===== src/rtl/dmem_arbiter.sv =====
// dmem_arbiter -- two-port arbiter sharing one data-memory port between the
// CPU (c_*) and a debug/loader port (d_*).
//
// Ports
//   clk, rst            system clock, asynchronous active-low reset
//   c_req..c_size       CPU command in; c_ack pulse and c_rdata out
//   d_req..d_size       debug command in; d_ack pulse and d_rdata out
//   m_en..m_size        memory command out (valid while m_en = 1)
//   m_rdata             memory read data, valid the cycle after m_en
//   halt                processor trap-halt (only used with DMEM_ARB_HALT_EN)
//   busy, owner         arbiter not idle; last-granted port (0 CPU, 1 debug)
//
// Build option: define DMEM_ARB_HALT_EN to keep the CPU from being granted
// while halt is high; otherwise halt is ignored.
//
// state | meaning
// IDLE  | waiting for an eligible request, arbitration happens here
// ISSUE | memory strobe driven with the registered command
// RESP  | ack pulse to the granted port, read data returned

module dmem_arbiter #(
  parameter int AW = 32,
  parameter int DW = 32
) (
  input  logic          clk,
  input  logic          rst,
  input  logic          c_req,
  input  logic [AW-1:0] c_addr,
  input  logic [DW-1:0] c_wdata,
  input  logic          c_we,
  input  logic [1:0]    c_size,
  output logic          c_ack,
  output logic [DW-1:0] c_rdata,
  input  logic          d_req,
  input  logic [AW-1:0] d_addr,
  input  logic [DW-1:0] d_wdata,
  input  logic          d_we,
  input  logic [1:0]    d_size,
  output logic          d_ack,
  output logic [DW-1:0] d_rdata,
  output logic          m_en,
  output logic [AW-1:0] m_addr,
  output logic [DW-1:0] m_wdata,
  output logic          m_we,
  output logic [1:0]    m_size,
  input  logic [DW-1:0] m_rdata,
  input  logic          halt,
  output logic          busy,
  output logic          owner
);

  typedef enum logic [1:0] {IDLE, ISSUE, RESP} state_t;

  state_t        state, state_nxt;
  logic          c_elig, d_elig;
  logic          gnt_c, gnt_d;
  logic [AW-1:0] cmd_addr;
  logic [DW-1:0] cmd_wdata;
  logic          cmd_we;
  logic [1:0]    cmd_size;
  logic [DW-1:0] c_rdata_q, d_rdata_q;

`ifdef DMEM_ARB_HALT_EN
  assign c_elig = c_req & ~halt;
`else
  logic unused_halt;
  assign unused_halt = halt;
  assign c_elig = c_req;
`endif
  assign d_elig = d_req;

  // owner doubles as the in-flight port select: it is written at grant and
  // holds through ISSUE and RESP.
  always_comb begin
    state_nxt = state;
    gnt_c     = 1'b0;
    gnt_d     = 1'b0;
    m_en      = 1'b0;
    m_we      = 1'b0;
    c_ack     = 1'b0;
    d_ack     = 1'b0;
    c_rdata   = c_rdata_q;
    d_rdata   = d_rdata_q;
    case (state)
      IDLE: begin
        if (c_elig && d_elig) begin
          gnt_c = owner;
          gnt_d = ~owner;
        end else begin
          gnt_c = c_elig;
          gnt_d = d_elig;
        end
        if (gnt_c || gnt_d) state_nxt = ISSUE;
      end
      ISSUE: begin
        m_en      = 1'b1;
        m_we      = cmd_we;
        state_nxt = RESP;
      end
      RESP: begin
        c_ack     = ~owner;
        d_ack     = owner;
        // Memory data only exists in this cycle, so forward it straight out
        // during the ack and capture it for the following cycles.
        if (!cmd_we && !owner) c_rdata = m_rdata;
        if (!cmd_we && owner)  d_rdata = m_rdata;
        state_nxt = IDLE;
      end
      default: state_nxt = IDLE;
    endcase
  end

  always_ff @(posedge clk or negedge rst) begin
    if (!rst) begin
      state     <= IDLE;
      owner     <= 1'b1;
      cmd_addr  <= '0;
      cmd_wdata <= '0;
      cmd_we    <= 1'b0;
      cmd_size  <= 2'b00;
      c_rdata_q <= '0;
      d_rdata_q <= '0;
    end else begin
      state <= state_nxt;
      if (gnt_c) begin
        owner     <= 1'b0;
        cmd_addr  <= c_addr;
        cmd_wdata <= c_wdata;
        cmd_we    <= c_we;
        cmd_size  <= c_size;
      end else if (gnt_d) begin
        owner     <= 1'b1;
        cmd_addr  <= d_addr;
        cmd_wdata <= d_wdata;
        cmd_we    <= d_we;
        cmd_size  <= d_size;
      end
      c_rdata_q <= c_rdata;
      d_rdata_q <= d_rdata;
    end
  end

  assign m_addr  = cmd_addr;
  assign m_wdata = cmd_wdata;
  assign m_size  = cmd_size;
  assign busy    = (state != IDLE);

endmodule


===== config.mk =====
export PLATFORM = asap7
export DESIGN_NAME = dmem_arbiter
export DESIGN_NICKNAME = d
export VERILOG_FILES = /design/src/rtl/dmem_arbiter.sv
export SDC_FILE = /design/constraint.sdc
export NUM_CORES = 1
export LEC_CHECK = 0
export BUFFER_PORTS_ARGS = -buffer_cell BUFx2_ASAP7_75t_R
export CAP_MARGIN = 10
export CORE_MARGIN = 0.75
export CORE_UTILIZATION = 48
export CORNER = BC
export DETAILED_ROUTE_END_ITERATION = 8
export GPL_ROUTABILITY_DRIVEN = 0
export PLACE_DENSITY = 0.83
export RECOVER_POWER = 100
export SLEW_MARGIN = 5
export SYNTH_ARGS = -nofsm -noshare
export SYNTH_HDL_FRONTEND = slang
export SYNTH_SLANG_ARGS = --single-unit

===== constraint.sdc =====
# times in ps, capacitances in fF
create_clock -name clk -period 180 [get_ports clk]
set_input_delay 36 -clock clk [delete_from_list [all_inputs] [get_ports clk]]
set_output_delay 36 -clock clk [all_outputs]
set_load 1 [all_outputs]

==> impl_metrics.csv, run 1 <==
group,metric,value,unit
global_routing,use_m2,29.9,%
routing,dr_vias_cell,7.50,
placement,detailed_placement_hpwl,2220,um
routing,route.final.wire_length,3700,um
sta,worst_slack,-77.4,ps
sta,setup_viol,140,
sta,fin_worst_skew,3.55,ps
global_routing,top_usage_layer,"M2",
die,die_h,17.2,um
hold_path,hold_path_depth,3,
yosys,sequential_element_share_of_the_synthesized_area,43.1,%
sta,period_minus_slack,257,ps
routing,post-route-drc-count,0,
power,static-leakage-power,82.9,nW
global_routing,grt_pass1_wl,5260,um
global_routing,grt.overflow.total,0,
die,floorplan.initialDensity,48.9,%
routing,first_pass_iteration_count_of_the_detailed_router,2,
die,num_io_pins,307,
critical_path,critical_path_arrival,221,ps
critical_path,start_kind,"flip-flop",
cts,ctsRootBufferMaster,"BUFx4_ASAP7_75t_R",
routing,antenna_violating_nets_post_route,0,
hold_path,worstHoldStart,"c_addr[9]",
layout,drive_above_1_share,59.2,%
layout,antennaDiodeCount,0,
sta,finalMaxSlewViolations,0,
cts,clock_latency_on_the_worst_skew_pair,61,ps
cts,clock_tree.buffer_depth,2,
status,status,"finished with violations",
die,die_width,17.2,um
global_routing,gr-usage-m4,5.04,%
global_routing,global_route_m3_utilization,28.7,%
global_routing,vias_in_the_first_global_route,9672,
yosys,synth-async-reset-ratio,100,%
critical_path,reg2reg_depth,8,
layout,most_frequent_cells_in_the_layout,"BUFx2_ASAP7_75t_R (368), DFFASRHQNx1_ASAP7_75t_R (134), TIEHIx1_ASAP7_75t_R (134)",
hold_path,worstHoldEndpoint,"m_addr[9]",
hold_path,min_delay_worst_type,"in -> reg",
sta,slew_headroom,62.4,%
die,die-area,295,sq um
routing,route.vias.total,10700,
yosys,post_synth_and_or_nand_nor_area_fraction,7.38,%
yosys,main_combinational_cell_family_by_area_after_synthesis,"compound AO/OA/AOI/OAI gates",
layout,layout.filler_cells,878,
run,cap_viol_max_count,0,
yosys,post_synth_xor_area_fraction,0,%
routing,m4RoutedLength,540,um
yosys,synth.distinct_cells,25,
power,maximum_vdd_ir_drop,19.6,mV
sta,achievable-frequency,3890,MHz
yosys,netlist_instances,698,
routing,initialDrtViolationCount,212,
yosys,synth_ff_type,"DFFASRHQNx1_ASAP7_75t_R",
yosys,synth.avg_cell_area,0.169,sq um
placement,io_buffers,305,
critical_path,end_kind,"output port",
critical_path,crit_type,"reg -> out",
critical_path,ff2ff_setup_slack,-53,ps
sta,fin_crit_sh,143,%
layout,area.growth.synth_to_final,47.3,%
routing,route.m3.wl,1880,um
global_routing,grt_start_max_net_pins,68,
sta,setup_repair_after_global_routing_missed_its_margin,"true",
die,placement_rows,57,
routing,detail_route.wirelength.m2,1110,um
yosys,yosys.area.top_type_share,43.1,%
critical_path,critPathMaxFanout,5,
critical_path,rr_startpoint,"state[1]",
yosys,synth_top_cells_by_area,"DFFASRHQNx1_ASAP7_75t_R (43%), AO31x2_ASAP7_75t_R (13%), OA31x2_ASAP7_75t_R (12%), AO22x1_ASAP7_75t_R (6.2%), INVx1_ASAP7_75t_R (5.1%)",
layout,final_core_utilization,72.1,%
yosys,synth-compound-area-share,39.0,%
yosys,postSynthRegisterBits,134,
cts,h-tree-depth,4,
power,totalPowerFinal,8.37,mW
yosys,synth_warnings,1,
sta,worst_pin_slew,120,ps
cts,cts_inserted_buffers,17,
die,core_area,241,sq um
critical_path,cp_data_required_time,144,ps
critical_path,r2r_end,"m_addr[11]",
yosys,post-synth-top-area-cell,"DFFASRHQNx1_ASAP7_75t_R",
cts,clk_pin_slew,14,ps
status,violations_in_the_final_reports,"setup timing",
power,p_per_area,48200,nW/um^2
cts,tritoncts_num_sinks,134,
sta,timing.final.hold_violations,0,
yosys,synth_area,118,sq um
cts,tritoncts,"built",
global_routing,grt.total_usage,14.0,%
layout,layout.cells.most_common,"BUFx2_ASAP7_75t_R",
layout,final_net_count,1474,
routing,post_drt_wl_per_cell,2.59,um
yosys,post_synth_fa_ha_maj_area_fraction,0,%
[routing by layer]
metal | vias up | part of all wire [%]
M1 | 3625 | -
M6 | 0 | 0
M4 | 200 | 15
M7 | - | 0
M2 | 5724 | 30
M5 | 0 | 4.6
M3 | 1165 | 51
[Yosys cell counts (4+ instances only)]
master / number
AND2x2_ASAP7_75t_R: 4
INVx1_ASAP7_75t_R: 137
AO22x1_ASAP7_75t_R: 56
DFFASRHQNx1_ASAP7_75t_R: 134
BUFx3_ASAP7_75t_R: 4
BUFx2_ASAP7_75t_R: 76
OA21x2_ASAP7_75t_R: 32
AO31x2_ASAP7_75t_R: 66
AO22x2_ASAP7_75t_R: 10
OA31x2_ASAP7_75t_R: 66
AND5x1_ASAP7_75t_R: 32
AOI21x1_ASAP7_75t_R: 29
OR5x1_ASAP7_75t_R: 32
[registers in the layout, summed over array words and instances (netlist names)]
register / count
c_rdata_q: 32
cmd_we: 1
d_rdata_q: 32
m_addr: 32
m_size: 2
m_wdata: 32
owner: 1
state: 2
[repair_timing]
action,4_1_cts,5_1_grt
resized for setup,96,78
setup endpoints to repair,138,138
gates cloned,10,4
setup buffers,7,17
hold buffers,104,15
pin swaps,4,36
endpoints found under the hold margin,86,15
[worst max path at each step]
stage | from | end | slack [ps] | cells past startpoint
3_3_place_gp | state[1] | d_rdata[31] | -10 | 5
3_5_place_dp | state[1] | d_rdata[10] | -12 | 5
6_report | state[0] | c_rdata[12] | -77 | 6
4_1_cts | cmd_we | c_rdata[29] | -77 | 5
2_1_floorplan | owner | c_rdata[29] | -3 | 4
5_1_grt | state[0] | c_rdata[29] | -87 | 5
[cell families (layout without fill, tap and decap cells)]
logic type	after synthesis	after routing
compound gates	265	265
buf+inv	221	705
flops	134	134
other cells	1	134
simple gates	77	77
[power breakdown]
part           switching (mW)  leakage (nW)  internal (mW)
clock                   0.496          4.68          0.697
sequential              0.208          15.9           1.96
combinational            2.31          62.4           2.71
total                    3.01          82.9           5.36
[cell type report]
class                      instances  area, sq um  area share (%)
tap                              114         3.32            1.91
clock buffer                      22         4.32            2.49
clock inverter                     9        0.787           0.453
sequential                       134         50.8            29.3
timing repair buffer             536         46.6            26.9
tie                              134         5.86            3.38
multi-input combinational        342         55.7            32.1
inverter                         138         6.21            3.58
[worst max-delay path: stages (launching register included)]
cell and delay, ps:
DFFASRHQNx1_ASAP7_75t_R 49, INVx2_ASAP7_75t_R 12, OR4x2_ASAP7_75t_R 38, BUFx6f_ASAP7_75t_R 17, BUFx12f_ASAP7_75t_R 14, AOI21x1_ASAP7_75t_R 12
BUFx3_ASAP7_75t_R 16
[metrics by stage]
step	hold WS, ps	cells	instance area (sq um)	setup TNS, ps	setup slack [ps]
floorplan	10.2	831	124	-131	-3.08
global placement	36.3	1242	152	-952	-10.0
detailed placement	37.1	1242	152	-1137	-11.9
CTS	0.0245	1394	168	-6181	-77.1
global route	-0.255	1429	174	-8462	-86.5
finish	1.90	1429	174	-7847	-77.4
(Power assumes the default switching activity.)
==> run 2, diff against run 1 <==
--- a/config.mk
+++ b/config.mk
@@ -12,6 +12,7 @@
 export CORNER = BC
 export DETAILED_ROUTE_END_ITERATION = 8
 export GPL_ROUTABILITY_DRIVEN = 0
+export MAX_ROUTING_LAYER = M5
 export PLACE_DENSITY = 0.83
 export RECOVER_POWER = 100
 export SLEW_MARGIN = 5
==> run 2 against run 1 <==
The flow still finishes with violations (setup timing). Via count shrank 0.63%. Register-to-register slack gained 19 ps. Critical path depth shrank 1. Power grew 0.11%. Combinational power is essentially flat. Largest power group unchanged.
==> impl_metrics.csv, run 2 (synthesis results as in run 1) <==
group,metric,value,unit
routing,post-route-drc-count,0,
routing,route.final.wire_length,3680,um
routing,top_signal_layer_used,"M5",
cts,clock_latency_on_the_worst_skew_pair,62,ps
die,die_width,17.2,um
sta,setup_repair_after_global_routing_missed_its_margin,"true",
hold_path,min_delay_worst_type,"in -> reg",
power,maximum_vdd_ir_drop,17.3,mV
run,cap_viol_max_count,0,
placement,io_buffers,305,
sta,worst_pin_slew,183,ps
die,die-area,295,sq um
placement,detailed_placement_hpwl,2240,um
status,status,"finished with violations",
critical_path,start_kind,"flip-flop",
die,die_h,17.2,um
layout,final_cell_area,174,sq um
layout,layout.cells.most_common,"BUFx2_ASAP7_75t_R",
sta,fin_worst_skew,4.68,ps
cts,tritoncts_num_sinks,134,
power,swShare,36.4,%
routing,dr_vias_cell,7.45,
die,num_io_pins,307,
global_routing,grt.overflow.total,0,
critical_path,cp_slowest_stage_delay,51,ps
power,power.share.clock,14.2,%
routing,post_drt_wl_per_cell,2.57,um
critical_path,critPathMaxFanout,34,
routing,first_pass_iteration_count_of_the_detailed_router,4,
cts,ctsRootBufferMaster,"BUFx4_ASAP7_75t_R",
layout,final_core_utilization,72.0,%
layout,most_frequent_cells_in_the_layout,"BUFx2_ASAP7_75t_R (377), DFFASRHQNx1_ASAP7_75t_R (134), TIEHIx1_ASAP7_75t_R (134)",
cts,cts_inserted_buffers,17,
power,static-leakage-power,82.3,nW
power,p_per_area,48300,nW/um^2
sta,achievable-frequency,3870,MHz
sta,finalMaxSlewViolations,0,
global_routing,grt_start_max_net_pins,68,
routing,antenna_violating_nets_post_route,0,
critical_path,end_kind,"output port",
layout,layout.filler_cells,909,
critical_path,critical_path_arrival,222,ps
critical_path,worst_path_dominant_cell_family,"flip-flops",
routing,route.m3.wl,1860,um
power,sequential_power_share,25.9,%
sta,setup_viol,142,
placement,place_area,152,sq um
layout,final_net_count,1474,
sta,period_minus_slack,258,ps
status,violations_in_the_final_reports,"setup timing",
routing,m4RoutedLength,501,um
layout,drive_above_1_share,60.6,%
critical_path,cp_data_required_time,144,ps
sta,hold_ws,1.84,ps
die,placement_rows,57,
routing,route.vias.total,10600,
global_routing,grt.total_usage,18.9,%
cts,clk_pin_slew,13,ps
cts,tritoncts,"built",
die,core_area,241,sq um
sta,timing.final.hold_violations,0,
placement,numPlacedInstances,1243,
sta,fin_crit_sh,143,%
critical_path,critical_path.slowest_cell,"DFFASRHQNx1_ASAP7_75t_R",
routing,detail_route.wirelength.m2,1140,um
global_routing,vias_in_the_first_global_route,9991,
power,share_comb_of_total_power,59.9,%
routing,initialDrtViolationCount,226,
sta,worst_slack,-78.2,ps
cts,clock_tree.buffer_depth,2,
layout,area.growth.synth_to_final,47.2,%
cts,h-tree-depth,4,
critical_path,timing.critical_path.cells,"INVx2, BUFx10, OR5x1, OA21x2, BUFx3",
critical_path,cp_num_buf_inv,3,
power,net-switching-power,3.05,mW
power,intPower,5.33,mW
layout,antennaDiodeCount,0,
global_routing,grt_pass1_wl,5470,um
sta,slew_headroom,42.7,%
critical_path,crit_type,"reg -> out",
die,floorplan.initialDensity,48.9,%
layout,final_cell_count_no_fill,1430,
## run 2: worst reg2reg max path: stages, from the launching register on
cell and delay, ps:
DFFASRHQNx1_ASAP7_75t_R 54, BUFx3_ASAP7_75t_R 19, AND2x4_ASAP7_75t_R 16, BUFx6f_ASAP7_75t_R 14, OAI21x1_ASAP7_75t_R 12, BUFx6f_ASAP7_75t_R 18
INVx8_ASAP7_75t_R 10, BUFx6f_ASAP7_75t_R 18, OA31x2_ASAP7_75t_R 24, AO22x2_ASAP7_75t_R 16
## run 2: metrics by stage
| step | power [mW] | setup WS, ps | setup TNS (ps) |
|---|---|---|---|
| 2_1_floorplan | 4.88 | -3.08 | -131 |
| 3_5_place_dp | 6.25 | -12.3 | -956 |
| 5_1_grt | 8.60 | -83.0 | -7682 |
| 6_report | 8.38 | -78.2 | -7010 |
| 3_3_place_gp | 6.20 | -11.4 | -833 |
| 4_1_cts | 8.10 | -78.7 | -7167 |
## run 2: layout make-up
class / instances / area [sq um] / share of cell area, %
Multi-Input combinational cell: 342 / 56.1 / 32.3
Tie cell: 134 / 5.86 / 3.38
Inverter: 138 / 6.23 / 3.59
Timing Repair Buffer: 535 / 45.8 / 26.4
Clock inverter: 12 / 1.28 / 0.739
Timing Repair inverter: 1 / 0.146 / 0.0840
Tap cell: 114 / 3.32 / 1.91
Sequential cell: 134 / 50.8 / 29.3
Clock buffer: 20 / 4.07 / 2.34
## run 2: final timing paths
path | slack [ps] | cells past startpoint | start | end
max | -78 | 5 | state[0] | d_rdata[31]
min in group asynchronous | 11 | 4 | rst | m_size[0]
min | 2 | 3 | c_addr[9] | m_addr[9]
min reg2reg | 37 | 1 | d_rdata_q[30] | d_rdata_q[30]
max in group asynchronous | 100 | 5 | rst | m_addr[27]
max reg2reg | -34 | 9 | state[1] | m_addr[25]
## run 2: timing repair
item,CTS,global route
setup endpoints to repair,138,140
hold buffers,102,14
endpoints found under the hold margin,93,14
cloned,12,4
pin swaps,52,31
resized for setup,129,49
setup buffers,21,10
## run 2: power by group through the flow
stage	Sequential, mW	Clock (mW)	Combinational, mW
2_1_floorplan	2.16	0	2.72
3_3_place_gp	2.17	0	4.02
3_5_place_dp	2.19	0	4.07
4_1_cts	2.16	1.19	4.74
5_1_grt	2.19	1.23	5.17
6_report	2.17	1.19	5.02
## run 2: routing by layer
layer  global-route usage [%]  vias to the layer above
M7                          -                        -
M6                          -                        0
M5                       4.80                        0
M4                       4.28                      188
M3                       30.0                     1130
M2                       31.8                     5703
M1                          -                     3626
